===== config.mk =====
export PLATFORM = asap7
export DESIGN_NAME = and16_arbiter_flat
export DESIGN_NICKNAME = d
export VERILOG_FILES = /design/src/rtl/and16_arb_if.sv /design/src/rtl/and16_arbiter.sv /design/src/flat_wrapper.sv
export SDC_FILE = /design/constraint.sdc
export NUM_CORES = 1
export LEC_CHECK = 0
export CAP_MARGIN = 5
export CORE_MARGIN = 1
export CORE_UTILIZATION = 65
export CORNER = TC
export DETAILED_ROUTE_END_ITERATION = 8
export DONT_BUFFER_PORTS = 1
export PLACE_DENSITY = 0.9
export SYNTH_ARGS = -nofsm -noshare
export SYNTH_HDL_FRONTEND = slang
export SYNTH_SLANG_ARGS = --single-unit

===== constraint.sdc =====
# times in ps, capacitances in fF
create_clock -name clk -period 540 [get_ports clk]
set_input_delay 162 -clock clk [delete_from_list [all_inputs] [get_ports clk]]
set_output_delay 162 -clock clk [all_outputs]
set_load 0.5 [all_outputs]

===== src/rtl/and16_arb_if.sv =====
// Requester and response channels shared by the and16 arbiter and its clients.
interface and16_arb_if #(
  parameter int unsigned N_REQ = 4
);
  localparam int unsigned IDW = $clog2(N_REQ);

  logic [N_REQ-1:0]    req_valid;
  logic [N_REQ-1:0]    req_ready;
  logic [16*N_REQ-1:0] req_a;
  logic [16*N_REQ-1:0] req_b;
  logic                rsp_valid;
  logic                rsp_ready;
  logic [15:0]         rsp_data;
  logic [IDW-1:0]      rsp_id;

  modport master (
    output req_valid, req_a, req_b, rsp_ready,
    input  req_ready, rsp_valid, rsp_data, rsp_id
  );

  modport slave (
    input  req_valid, req_a, req_b, rsp_ready,
    output req_ready, rsp_valid, rsp_data, rsp_id
  );
endinterface


===== src/rtl/and16_arbiter.sv =====
// Shares one 16-bit AND datapath between N_REQ valid/ready requesters.
// AND16_ARB_ROUND_ROBIN_EN selects round-robin; otherwise fixed priority (lowest index wins).
module and16_arbiter #(
  parameter int unsigned N_REQ = 4
) (
  input logic       clk,
  input logic       reset,
  and16_arb_if.slave bus
);
  localparam int unsigned IDW = $clog2(N_REQ);

  typedef enum logic [0:0] {StIdle, StResp} state_e;

  state_e         state_q;
  logic [15:0]    a_q;
  logic [15:0]    b_q;
  logic [IDW-1:0] id_q;
  logic           can_accept;
  logic           found;
  logic           accept;
  logic [N_REQ-1:0] grant;
  logic [IDW-1:0] win;
  logic [IDW-1:0] sel;
`ifdef AND16_ARB_ROUND_ROBIN_EN
  logic [IDW-1:0] ptr_q;
  logic [IDW:0]   sum;
`endif

  assign can_accept = !reset && ((state_q == StIdle) || bus.rsp_ready);
  assign accept     = can_accept && found;

  // First valid requester found while scanning upward from the search start.
  always_comb begin
    grant = '0;
    win   = '0;
    found = 1'b0;
    sel   = '0;
`ifdef AND16_ARB_ROUND_ROBIN_EN
    sum   = '0;
`endif
    for (int unsigned k = 0; k < N_REQ; k++) begin
`ifdef AND16_ARB_ROUND_ROBIN_EN
      sum = (IDW+1)'(k) + {1'b0, ptr_q};
      if (sum >= (IDW+1)'(N_REQ)) sum = sum - (IDW+1)'(N_REQ);
      sel = sum[IDW-1:0];
`else
      sel = IDW'(k);
`endif
      if (!found && bus.req_valid[sel]) begin
        found      = 1'b1;
        win        = sel;
        grant[sel] = 1'b1;
      end
    end
  end

  assign bus.req_ready = can_accept ? grant : '0;
  assign bus.rsp_valid = (state_q == StResp);
  // The single shared AND16 datapath.
  assign bus.rsp_data  = a_q & b_q;
  assign bus.rsp_id    = id_q;

  always_ff @(posedge clk) begin
    if (reset) begin
      state_q <= StIdle;
      a_q     <= '0;
      b_q     <= '0;
      id_q    <= '0;
`ifdef AND16_ARB_ROUND_ROBIN_EN
      ptr_q   <= '0;
`endif
    end else if (accept) begin
      state_q <= StResp;
      a_q     <= bus.req_a[{win, 4'b0000} +: 16];
      b_q     <= bus.req_b[{win, 4'b0000} +: 16];
      id_q    <= win;
`ifdef AND16_ARB_ROUND_ROBIN_EN
      ptr_q   <= (32'(win) + 1 == N_REQ) ? '0 : win + 1'b1;
`endif
    end else if ((state_q == StResp) && bus.rsp_ready) begin
      state_q <= StIdle;
    end
  end
endmodule


===== src/flat_wrapper.sv =====
// flat-port wrapper written by rule: the top's interface ports become plain ports
module and16_arbiter_flat 
#(
  parameter int unsigned N_REQ = 4
)
  (clk, reset, bus_req_valid, bus_req_a, bus_req_b, bus_rsp_ready, bus_req_ready, bus_rsp_valid, bus_rsp_data, bus_rsp_id);
  and16_arb_if #(.N_REQ(N_REQ)) bus_i ();
  input logic clk;
  input logic reset;
  input wire logic [$bits(bus_i.req_valid)-1:0] bus_req_valid;
  input wire logic [$bits(bus_i.req_a)-1:0] bus_req_a;
  input wire logic [$bits(bus_i.req_b)-1:0] bus_req_b;
  input wire logic [$bits(bus_i.rsp_ready)-1:0] bus_rsp_ready;
  output wire logic [$bits(bus_i.req_ready)-1:0] bus_req_ready;
  output wire logic [$bits(bus_i.rsp_valid)-1:0] bus_rsp_valid;
  output wire logic [$bits(bus_i.rsp_data)-1:0] bus_rsp_data;
  output wire logic [$bits(bus_i.rsp_id)-1:0] bus_rsp_id;
  assign bus_i.req_valid = bus_req_valid;
  assign bus_i.req_a = bus_req_a;
  assign bus_i.req_b = bus_req_b;
  assign bus_i.rsp_ready = bus_rsp_ready;
  assign bus_req_ready = bus_i.req_ready;
  assign bus_rsp_valid = bus_i.rsp_valid;
  assign bus_rsp_data = bus_i.rsp_data;
  assign bus_rsp_id = bus_i.rsp_id;
  and16_arbiter #(.N_REQ(N_REQ)) u_core (.clk(clk), .reset(reset), .bus(bus_i));
endmodule

# After elaboration in Yosys (flattened, before gate mapping)
# Cells that the tools add are included.
# op_classes
shift	2
muxes	13
n_bitwise	2
reduce_logical	12
# ops
operator	count
variable part select 64 x 7 -> 16 bit	2
bitwise AND 16 bit	1
2-to-1 mux 1 bit	10
logical AND 1 bit	6
logical NOT 1 bit	4
2-to-1 mux 2 bit	2
2-to-1 mux 4 bit	1
nonzero test 2 bit	1
logical OR 1 bit	1
inverter 1 bit	1
# totals
reg_bits	35
output_inout_bits	23
word_cells	33

# Logic depth before layout (Yosys ltp)
# Gate-level depths: netlist (run 1).
# depth
word_depth	12
mapped_depth	7

# Worst setup path before layout (run 1)
# Ideal clock, no wire load.
# synth_timing
path_type	input port to output port
from	in bus_rsp_ready
to	out bus_req_ready[3]
arrival_time_ps	276.9
setup_slack_ps	101.1
path_stages	5
path_buffers	2
cell_sequence	NOR2x2 > NOR2x2 > BUFx3 > BUFx2 > AND4x1
# synth_between
elab_chain_len	3
# synth_lines
item	line	source
from (decl)	flat_wrapper.sv:13	input wire logic [$bits(bus_i.rsp_ready)-1:0] bus_rsp_ready;
logical OR 1 bit	and16_arbiter.sv:29	assign can_accept = !reset && ((state_q == StIdle) || bus.rsp_ready);
logical AND 1 bit	and16_arbiter.sv:29	
2-to-1 mux 4 bit	and16_arbiter.sv:57	assign bus.req_ready = can_accept ? grant : '0;
to (decl)	flat_wrapper.sv:14	output wire logic [$bits(bus_i.req_ready)-1:0] bus_req_ready;
# No other way between the ends.

# Worst setup path after layout (run 1)
# layout_timing
from	in bus_rsp_ready
to	out bus_req_ready[1]
# The elaborated chain is that of the path after synthesis.

==> summary.txt, run 1 <==
Timing
  • Setup TNS: 0 ps
  • WHS: 84.8 ps
  • Worst-margin pin slew: 169 ps
  • Final hold vios: 0
  • Slew Limit Fails: 0
  • Max_slew headroom: 47.3%
  • Final period utilization: 79.0%
  • Final period demand of the worst path: 427 ps
  • Fmax: 2340 MHz
  • RSZ-0062 raised after global routing: false
  • Final critical-path setup slack: 113 ps
  • Skew final: 3.93 ps
  • Setup-failing EPs final: 0

Setup path
  • CP bufs+invs: 0
  • Worst path cell trace: NOR2x2 > NOR2x2 > AND3x2
  • Cell mode on critical path: NOR2x2
  • Crit path max fanout: 17
  • Worst reg2reg setup slack: 206 ps
  • CP required: 378 ps
  • Crit end category: output port
  • CP max stage cell: AND3x2
  • Critical Path AT: 265 ps
  • Crit-path max cell delay: 57 ps
  • Crit Path Class: in -> out
  • Startpoint types: input port
  • Delay-heaviest family, CP: simple AND/OR/NAND/NOR gates

Hold path
  • Worst Hold Class: reg -> reg

Die
  • Die width: 9.43 um
  • Site row count: 27
  • Die ar.: 88.9 sq um
  • # IOs: 158
  • Core ar.: 53.9 sq um
  • Die height: 9.43 um
  • Starting Density: 66.6%

CTS
  • H-tree depth: 2
  • Setup Fix Bufs, Post-CTS: 0
  • CTS root buffer: BUFx2
  • CTS tree: built
  • Clock slew at reported path FFs: 33 ps
  • Clock Path Buffers: 2
  • Worst-Skew Late Latency: 51 ps
  • Hold bufs inserted after CTS: 0
  • TritonCTS Buffers: 5
  • Post-CTS Resized: 0
  • Sink Count: 35

Detailed routing
  • Drc violations: 0
  • Routed len/inst: 2.57 um
  • First drt pass iteration count: 4
  • Via/cell ratio: 8.70
  • Routed M2 length: 280 um
  • Final ANT Viol Nets: 0
  • Vias after detailed routing: 3,053
  • Iteration-0 DRC Markers: 87
  • Wire length on M4: 152 um
  • M3 wire length: 372 um
  • Final WL: 902 um

Placement
  • Setup slack at placement: 115 ps
  • HPWL after detailed placement: 665 um
  • Area after DPL: 35.3 sq um
  • Port Buffers: 0
  • Gpl congestion: 0.544
  • Placed insts: 343

Pwr
  • VDD IR max: 1130 uV
  • PwrDens: 5040 nW/um^2
  • Tot Pwr: 181 uW
  • Leakage: 29.8 nW

Layout
  • Share of cells above drive strength 1: 27.3%
  • Register Area: 10.2 sq um
  • Fill cell count: 297
  • Footprint of the multi-input gates: 22.0 sq um
  • # diodes: 0
  • Final #Nets: 431
  • Design area: 36.0 sq um
  • Area Growth Syn to Fin: 0.243%
  • Final Core Density: 66.7%
  • Layout Cells excl Fill: 351

GRT
  • First-pass GRT wire length: 1350 um
  • GRT Util Overall: 12.1%
  • GRT Residual Overflow: 0
  • Vias in the first global route: 2,941
  • Largest net degree at the start of global routing: 69

Synthesis
  • Post-Syn Instances: 315
  • Syn. warnings: 1
  • Async SR Flop Fraction: 0%
  • Register area share after synthesis: 28.4%
  • Post-Syn Area per Cell: 0.114 sq um
  • Top_reg_cell synth: DFFHQNx1
  • Yosys reg bits: 35
  • Cell area after synthesis: 35.9 sq um
  • Synth Net Count: 450
  • Netlist cell types: 23

Run
  • MaxCap Viol Count: 0

Status
  • Status: finished, final reports clean
worst register-to-register path, stage by stage, from the launching register on:
cell and delay (ps):
DFFHQNx1 67, NOR2x2 22, NOR2x2 33, BUFx3 49
AO21x1 92, NOR2x1 32, OR3x2 38
sequential cells by signal (all words and copies together), names as in the netlist:
name,cells
u_core.bus.rsp_id,2
u_core.a_q,16
u_core.b_q,16
u_core.bus.rsp_valid,1
Yosys cell counts, types with 3 or more instances:
library cell   n  area share [%]
AND3x1        33             8.0
AO21x1        55              13
AO32x1        32              10
BUFx2         20             4.1
BUFx3          7             1.7
DFFHQNx1      35              28
INVx1         22             2.7
NOR2x1        32             7.8
OA211x2        3            0.97
OA21x2        48              14
OR3x1          5             1.2
OR3x2         10             2.8
cells by family after synthesis:
| kind of cell | after synthesis | share of synthesized area, % |
|---|---|---|
| buf+inv | 53 | 10.2 |
| compound gates | 139 | 38.7 |
| flops | 35 | 28.4 |
| simple gates | 88 | 22.7 |
report_power, final:
part / total, mW / leakage, nW / switching [mW] / internal (mW)
sequential: 0.0936 / 7.95 / 0.00647 / 0.0871
combinational: 0.0444 / 21.1 / 0.0195 / 0.0249
clock: 0.0433 / 0.682 / 0.0254 / 0.0179
routing by layer:
layer | part of all wire (%) | up-vias | track usage, %
M1 | - | 1112 | -
M2 | 31 | 1505 | 24.5
M3 | 41 | 334 | 21.1
M4 | 17 | 102 | 6.57
M5 | 11 | 0 | 7.69
M6 | 0 | 0 | 0
M7 | 0 | - | 0
layout make-up:
type / count / share of cell area, %
Clock buffer: 8 / 1.86
Inverter: 23 / 2.84
Multi-Input combinational cell: 227 / 61.3
Timing Repair Buffer: 4 / 1.30
Sequential cell: 35 / 28.4
Tap cell: 54 / 4.38
path summary, 6_finish.rpt:
| kind | start | end | depth (start not counted) |
|---|---|---|---|
| setup reg to reg | u_core.bus.rsp_valid | u_core.b_q[7] | 6 |
| setup / recovery | bus_rsp_ready | bus_req_ready[1] | 3 |
| hold / removal | u_core.bus.rsp_valid | u_core.bus.rsp_valid | 2 |
| hold reg to reg | u_core.bus.rsp_valid | u_core.bus.rsp_valid | 2 |
cell usage in the layout (no fill, tap or decap), drive strengths merged:
master  instances
AO21           55
OA21           48
DFFHQN         35
AND3           34
NOR2           34
AO32           32
INV            23
OR3            15
BUF            12
OA211           3
AND2            2
AND4            1
AOI21           1
OR4             1
NAND2           1
No activity file was read; power rests on OpenSTA's default activity.
==> run 2, diff against run 1 <==
- ABC_AREA: unset -> 1
- CORE_UTILIZATION: 65 -> 58
- PLACE_DENSITY: 0.9 -> 0.85
- clock period: 540 -> 370 ps (I/O delays scaled with it)
==> run 2 against run 1 <==
Against the previous run: clock power up 55%; power is 66% higher; core utilization decreased by 7.6 points; global-route usage decreased by 2.6 points; critical path depth unchanged; first-iteration DRC count shrank 55%; die area is 36% higher; synthesized cell count increased by 30%; critical path type is now reg -> out; critical endpoint is now bus_req_ready[2]; highest routed layer unchanged.
==> summary.txt, run 2 <==
Status
  • Status: finished, final reports clean (unchanged)

CTS
  • TritonCTS Buffers: 5 (unchanged)
  • Setup Fix Bufs, Post-CTS: 0 (unchanged)
  • H-tree depth: 2 (unchanged)
  • Post-CTS Resized: 0 (unchanged)
  • Worst-Skew Late Latency: 52 ps (was 51 ps)
  • Clock slew at reported path FFs: 33 ps (about the same)
  • CTS root buffer: BUFx2 (unchanged)
  • Clock Path Buffers: 2 (unchanged)
  • Sink Count: 35 (unchanged)
  • Hold bufs inserted after CTS: 0 (unchanged)
  • CTS tree: built (unchanged)

Timing
  • Setup TNS: 0 ps (unchanged)
  • Fmax: 3330 MHz
  • Final period utilization: 81.2%
  • Setup-failing EPs final: 0 (unchanged)
  • Final hold vios: 0 (unchanged)
  • WHS: 50.3 ps (was 84.8 ps)
  • Slew Limit Fails: 0 (unchanged)
  • Max_slew headroom: 52.9% (was 47.3%)
  • RSZ-0062 raised after global routing: false (unchanged)
  • Worst-margin pin slew: 151 ps (was 169 ps)
  • Skew final: 4.21 ps (was 3.93 ps)
  • Final period demand of the worst path: 301 ps

Layout
  • Most frequent cells in the layout: 75 x NOR2x1, 61 x NAND2x1, 53 x OAI21x1, 41 x INVx1, 35 x DFFHQNx1 (was 55 x AO21x1, 48 x OA21x2, 35 x DFFHQNx1, 33 x AND3x1)
  • Register Area: 10.2 sq um (unchanged)
  • Layout Cells excl Fill: 466 (was 351)
  • Final #Nets: 534 (was 431)
  • Fill cell count: 448 (was 297)
  • Most common cell after layout, fill and taps aside: NOR2x1 (was AO21x1)
  • Footprint of the multi-input gates: 31.6 sq um (was 22.0 sq um)
  • Final Core Density: 59.1% (was 66.7%)
  • Share of cells above drive strength 1: 21.0% (was 27.3%)
  • Area Growth Syn to Fin: 0.0931% (was 0.243%)
  • # diodes: 0 (unchanged)

Setup path
  • Startpoint types: flop (was input port)
  • Crit end category: output port (unchanged)
  • CP required: 259 ps (was 378 ps)
  • Crit Path Class: reg -> out (was in -> out)
  • Crit path max fanout: 5 (was 17)
  • Critical Path AT: 190 ps (was 265 ps)

Detailed routing
  • Routed len/inst: 1.94 um (was 2.57 um)
  • Final ANT Viol Nets: 0 (unchanged)
  • Wire length on M4: 115 um (was 152 um)
  • Iteration-0 DRC Markers: 39 (was 87)
  • First drt pass iteration count: 4 (unchanged)
  • Routed M2 length: 290 um (was 280 um)
  • Via/cell ratio: 6.63 (was 8.70)
  • M3 wire length: 411 um (was 372 um)
  • Final WL: 906 um (was 902 um)
  • Drc violations: 0 (unchanged)
  • Vias after detailed routing: 3,090 (was 3,053)

Placement
  • Placed insts: 458 (was 343)
  • Gpl congestion: 0.560 (was 0.544)
  • Port Buffers: 0 (unchanged)
  • HPWL after detailed placement: 747 um (was 665 um)

Synthesis
  • Async SR Flop Fraction: 0% (unchanged)
  • Compound-Gate Fraction of Synth Area: 25.7% (was 38.7%)
  • Post-Syn Instances: 410 (was 315)
  • Top-area cell type share of the netlist area: 21.7% (was 28.4%)
  • Top post-synthesis cells by area: DFFHQNx1 22%, NOR2x1 14%, OAI21x1 13% (was DFFHQNx1 28%, OA21x2 14%, AO21x1 13%)
  • Count leader, synth: NOR2x1 (was AO21x1)
  • Register area share after synthesis: 21.7% (was 28.4%)
  • XOR/XNOR Fraction of Synth Area: 0% (unchanged)
  • Top_reg_cell synth: DFFHQNx1 (unchanged)
  • Netlist cell types: 25 (was 23)
  • Area leader, netlist: DFFHQNx1 (unchanged)
  • Most instantiated cells after synthesis: 75 x NOR2x1, 61 x NAND2x1, 53 x OAI21x1, 41 x INVx1, 35 x DFFHQNx1 (was 55 x AO21x1, 48 x OA21x2, 35 x DFFHQNx1, 33 x AND3x1)
  • Largest family of logic cells by synthesized area: simple AND/OR/NAND/NOR gates (was compound AO/OA/AOI/OAI gates)
  • Syn. warnings: 1 (unchanged)
  • Cell area after synthesis: 47.1 sq um (was 35.9 sq um)
  • Post-Syn Area per Cell: 0.115 sq um (was 0.114 sq um)
  • Synth Net Count: 545 (was 450)
  • Adder-cell share of the synthesized area: 0% (unchanged)
  • Post-synthesis simple-gate area fraction: 41.4% (was 22.7%)
  • Yosys reg bits: 35 (unchanged)

Die
  • Die width: 11.0 um (was 9.43 um)
  • # IOs: 158 (unchanged)
  • Die height: 11.0 um (was 9.43 um)
  • Starting Density: 59.0% (was 66.6%)
  • Site row count: 33 (was 27)
  • Core ar.: 79.9 sq um (was 53.9 sq um)
  • Die ar.: 121 sq um (was 88.9 sq um)

Pwr
  • Leakage: 35.0 nW (was 29.8 nW)
  • Tot Pwr: 302 uW (was 181 uW)
  • PwrDens: 6400 nW/um^2 (was 5040 nW/um^2)
  • VDD IR max: 1820 uV (was 1130 uV)

GRT
  • GRT Util Overall: 9.46% (was 12.1%)
  • Largest net degree at the start of global routing: 68 (was 69)
  • First-pass GRT wire length: 1470 um (was 1350 um)
  • Vias in the first global route: 3,317 (was 2,941)
  • GRT Residual Overflow: 0 (unchanged)

Run
  • MaxCap Viol Count: 0 (unchanged)

Hold path
  • Worst Hold Class: in -> reg (was reg -> reg)
-- run 2: changes by cell type in the layout (fill, tap and decap cells not counted), moves of 28 or more --
cell,delta
AOI21x1,+30
AND3x1,-31
OA21x2,-28
AO21x1,-54
NOR2x1,+43
OAI21x1,+53
AO32x1,-32
NAND2x1,+61
-- run 2: worst paths after layout --
kind,startpoint,endpoint,slack (ps),cells past startpoint
setup reg to reg,u_core.bus.rsp_valid,u_core.b_q[4],85,8
setup / recovery,u_core.bus.rsp_valid,bus_req_ready[2],69,3
hold reg to reg,u_core.bus.rsp_id[1],u_core.bus.rsp_id[1],57,1
hold / removal,reset,u_core.b_q[13],50,1
-- run 2: per-layer routing --
layer,share of wire (%),track usage (%)
M7,0,0
M6,0,0
M5,9.8,5.49
M4,13,4.73
M3,45,18.4
M2,32,17.9
-- run 2: cell type report --
| cell class | instances | area share [%] |
|---|---|---|
| timing repair buffer | 7 | 1.67 |
| clock buffer | 8 | 1.51 |
| sequential | 35 | 21.6 |
| tap | 66 | 4.08 |
| inverter | 43 | 4.11 |
| multi-input combinational | 307 | 67.0 |
-- run 2: logic make-up (layout without fill, tap and decap cells) --
logic type | Yosys count | after routing
buf+inv | 68 | 58
flops | 35 | 35
simple gates | 201 | 201
compound gates | 106 | 106
-- run 2: metrics by stage --
step / setup WS [ps] / area (sq um)
floorplan: 66.1 / 47.1
global placement: 51.7 / 46.5
detailed placement: 41.7 / 46.5
CTS: 67.3 / 47.2
global route: 60.1 / 47.2
finish: 69.4 / 47.2
-- run 2: worst max-delay path: stages (launching register included) --
cell and delay (ps):
DFFHQNx1 64, NOR2x1 25, NOR2x2 20, AND3x1 29
-- run 2: power by group --
part,switching (mW),internal (mW)
clock,0.0368,0.0303
combinational,0.0574,0.0379
sequential,0.0114,0.128
==> run 3, diff against run 2 <==
- clock period: 370 -> 260 ps (I/O delays scaled with it)
==> run 3 against run 2 <==
Against the previous run: the run now ends with negative setup slack unresolved; critical path type unchanged; core utilization up 2.1 points; via count up 5.0%; combinational power up 52%; register-to-register slack worse by 77 ps.
==> summary.txt, run 3 (synthesis gave the netlist of run 2 again) <==
Status
  • Status: finished, violations left (was finished, final reports clean)
  • Failing checks: negative setup slack

GRT
  • First-pass GRT wire length: 1540 um (was 1470 um)
  • Vias in the first global route: 3,485 (was 3,317)
  • Largest net degree at the start of global routing: 36 (was 68)
  • GRT Residual Overflow: 0 (unchanged)
  • GRT Util Overall: 9.82% (was 9.46%)

Die
  • Core ar.: 79.9 sq um (unchanged)
  • Die ar.: 121 sq um (unchanged)
  • Die height: 11.0 um (unchanged)
  • Starting Density: 59.0% (unchanged)
  • # IOs: 158 (unchanged)
  • Die width: 11.0 um (unchanged)
  • Site row count: 33 (unchanged)

Layout
  • Area Growth Syn to Fin: 3.65% (was 0.0931%)
  • Layout Cells excl Fill: 478 (was 466)
  • # diodes: 0 (unchanged)
  • Footprint of the multi-input gates: 31.7 sq um (was 31.6 sq um)
  • Final Core Density: 61.2% (was 59.1%)
  • Design area: 48.9 sq um (was 47.2 sq um)
  • Register Area: 10.2 sq um (unchanged)
  • Share of cells above drive strength 1: 23.8% (was 21.0%)
  • Final #Nets: 546 (was 534)
  • Most common cell after layout, fill and taps aside: NOR2x1 (unchanged)
  • Fill cell count: 441 (was 448)
  • Most frequent cells in the layout: 75 x NOR2x1, 60 x NAND2x1, 53 x OAI21x1, 40 x INVx1, 35 x DFFHQNx1 (was 75 x NOR2x1, 61 x NAND2x1, 53 x OAI21x1, 41 x INVx1, 35 x DFFHQNx1)

CTS
  • Post-CTS Resized: 0 (unchanged)
  • Clock slew at reported path FFs: 37 ps (was 33 ps)
  • Worst-Skew Late Latency: 54 ps (was 52 ps)
  • Clock Path Buffers: 2 (unchanged)
  • TritonCTS Buffers: 5 (unchanged)
  • Hold bufs inserted after CTS: 0 (unchanged)
  • CTS tree: built (unchanged)
  • Sink Count: 35 (unchanged)
  • CTS root buffer: BUFx2 (unchanged)
  • Setup Fix Bufs, Post-CTS: 0 (unchanged)
  • H-tree depth: 2 (unchanged)

Timing
  • Final hold vios: 0 (unchanged)
  • Final period demand of the worst path: 266 ps
  • RSZ-0062 raised after global routing: true (was false)
  • Skew final: 5.41 ps (was 4.21 ps)
  • Slew Limit Fails: 0 (unchanged)
  • Fmax: 3750 MHz
  • WHS: 17.1 ps (was 50.3 ps)
  • Worst-margin pin slew: 69.8 ps (was 151 ps)
  • Final period utilization: 102%
  • Final critical-path setup slack: -6.43 ps (was 69.4 ps)
  • Max_slew headroom: 78.2% (was 52.9%)
  • Setup-failing EPs final: 4 (was 0)

Detailed routing
  • Drc violations: 0 (unchanged)
  • Final WL: 949 um (was 906 um)
  • Iteration-0 DRC Markers: 22 (was 39)
  • Final ANT Viol Nets: 0 (unchanged)
  • Via/cell ratio: 6.79 (was 6.63)
  • Routed len/inst: 1.99 um (was 1.94 um)
  • First drt pass iteration count: 3 (was 4)
  • Vias after detailed routing: 3,244 (was 3,090)

Setup path
  • R2R cell count: 9 (was 8)
  • Critical R2R Launch: u_core.bus.rsp_valid (unchanged)
  • Startpoint types: flop (unchanged)
  • Crit end category: output port (unchanged)
  • CP required: 182 ps (was 259 ps)
  • CP max stage cell: DFFHQNx1 (unchanged)
  • Launch point of the worst path: u_core.bus.rsp_valid (unchanged)
  • R2r endpoint: u_core.b_q[15] (was u_core.b_q[4])
  • Crit-path max cell delay: 64 ps (about the same)
  • Worst path depth: 3 (unchanged)
  • Worst reg2reg setup slack: 9 ps (was 85 ps)
  • CP bufs+invs: 0 (unchanged)
  • Crit path max fanout: 5 (unchanged)
  • Critical path endpoint: bus_req_ready[3] (was bus_req_ready[2])
  • Delay-heaviest family, CP: simple AND/OR/NAND/NOR gates (unchanged)
  • Worst path cell trace: NOR2x1 > NOR2x2 > AND3x1 (unchanged)
  • Crit Path Class: reg -> out (unchanged)
  • Critical Path AT: 188 ps (was 190 ps)

Placement
  • Gpl congestion: 0.532 (was 0.560)
  • Area after DPL: 48.2 sq um (was 46.5 sq um)
  • HPWL after detailed placement: 802 um (was 747 um)
  • Placed insts: 471 (was 458)
  • Port Buffers: 0 (unchanged)

Pwr
  • VDD IR max: 3050 uV (was 1820 uV)
  • Leakage: 37.7 nW (was 35.0 nW)
  • PwrDens: 9070 nW/um^2 (was 6400 nW/um^2)

Hold path
  • Worst Hold Class: in -> reg (unchanged)
  • Hold path cells: 1 (unchanged)

Run
  • MaxCap Viol Count: 0 (unchanged)
## run 3: metal layers
metal | track usage [%] | vias up | wire, um
M7 | 0 | - | 0
M6 | 0 | 0 | 0
M3 | 19.7 | 220 | 436
M1 | - | 1288 | -
M4 | 4.56 | 95 | 114
M5 | 5.87 | 0 | 94
M2 | 18.0 | 1641 | 303
## run 3: power breakdown
part	internal, mW	switching [mW]	total, mW
logic	0.0616	0.0837	0.145
clock network	0.0398	0.0599	0.0997
registers	0.182	0.0163	0.198
## run 3: through the flow
step           TNS, ps  setup WS [ps]  power (mW)
2_1_floorplan     -123          -7.32       0.345
3_3_place_gp         0           3.87       0.350
3_5_place_dp     -1.85         -0.560       0.353
4_1_cts          -26.2          -7.19       0.446
5_1_grt          -51.0          -13.1       0.459
6_report         -24.9          -6.43       0.443
## run 3: worst min path at each step
| stage | slack [ps] | start | endpoint |
|---|---|---|---|
| 2_1_floorplan | 57 | u_core.bus.rsp_id[1] | u_core.bus.rsp_id[1] |
| 3_3_place_gp | 58 | u_core.bus.rsp_id[1] | u_core.bus.rsp_id[1] |
| 3_5_place_dp | 58 | u_core.bus.rsp_id[1] | u_core.bus.rsp_id[1] |
| 4_1_cts | 14 | reset | u_core.a_q[4] |
| 5_1_grt | 12 | reset | u_core.b_q[12] |
| 6_report | 17 | reset | u_core.b_q[13] |
## run 3: layout make-up
| type | instances | share of cell area (%) |
|---|---|---|
| clock inverter | 2 | 0.358 |
| sequential | 35 | 20.9 |
| inverter | 43 | 4.00 |
| tap | 66 | 3.94 |
| timing repair buffer | 19 | 4.83 |
| multi-input combinational | 307 | 64.8 |
| clock buffer | 6 | 1.16 |
## run 3: worst register-to-register path, delay by kind of cell, from the launching register on
| family | cells | stage delay, ps |
|---|---|---|
| AOI/OAI and AO/OA | 3 | 48 |
| buffers and inverters | 3 | 64 |
| DFF | 1 | 63 |
| and+or+nand+nor | 3 | 63 |
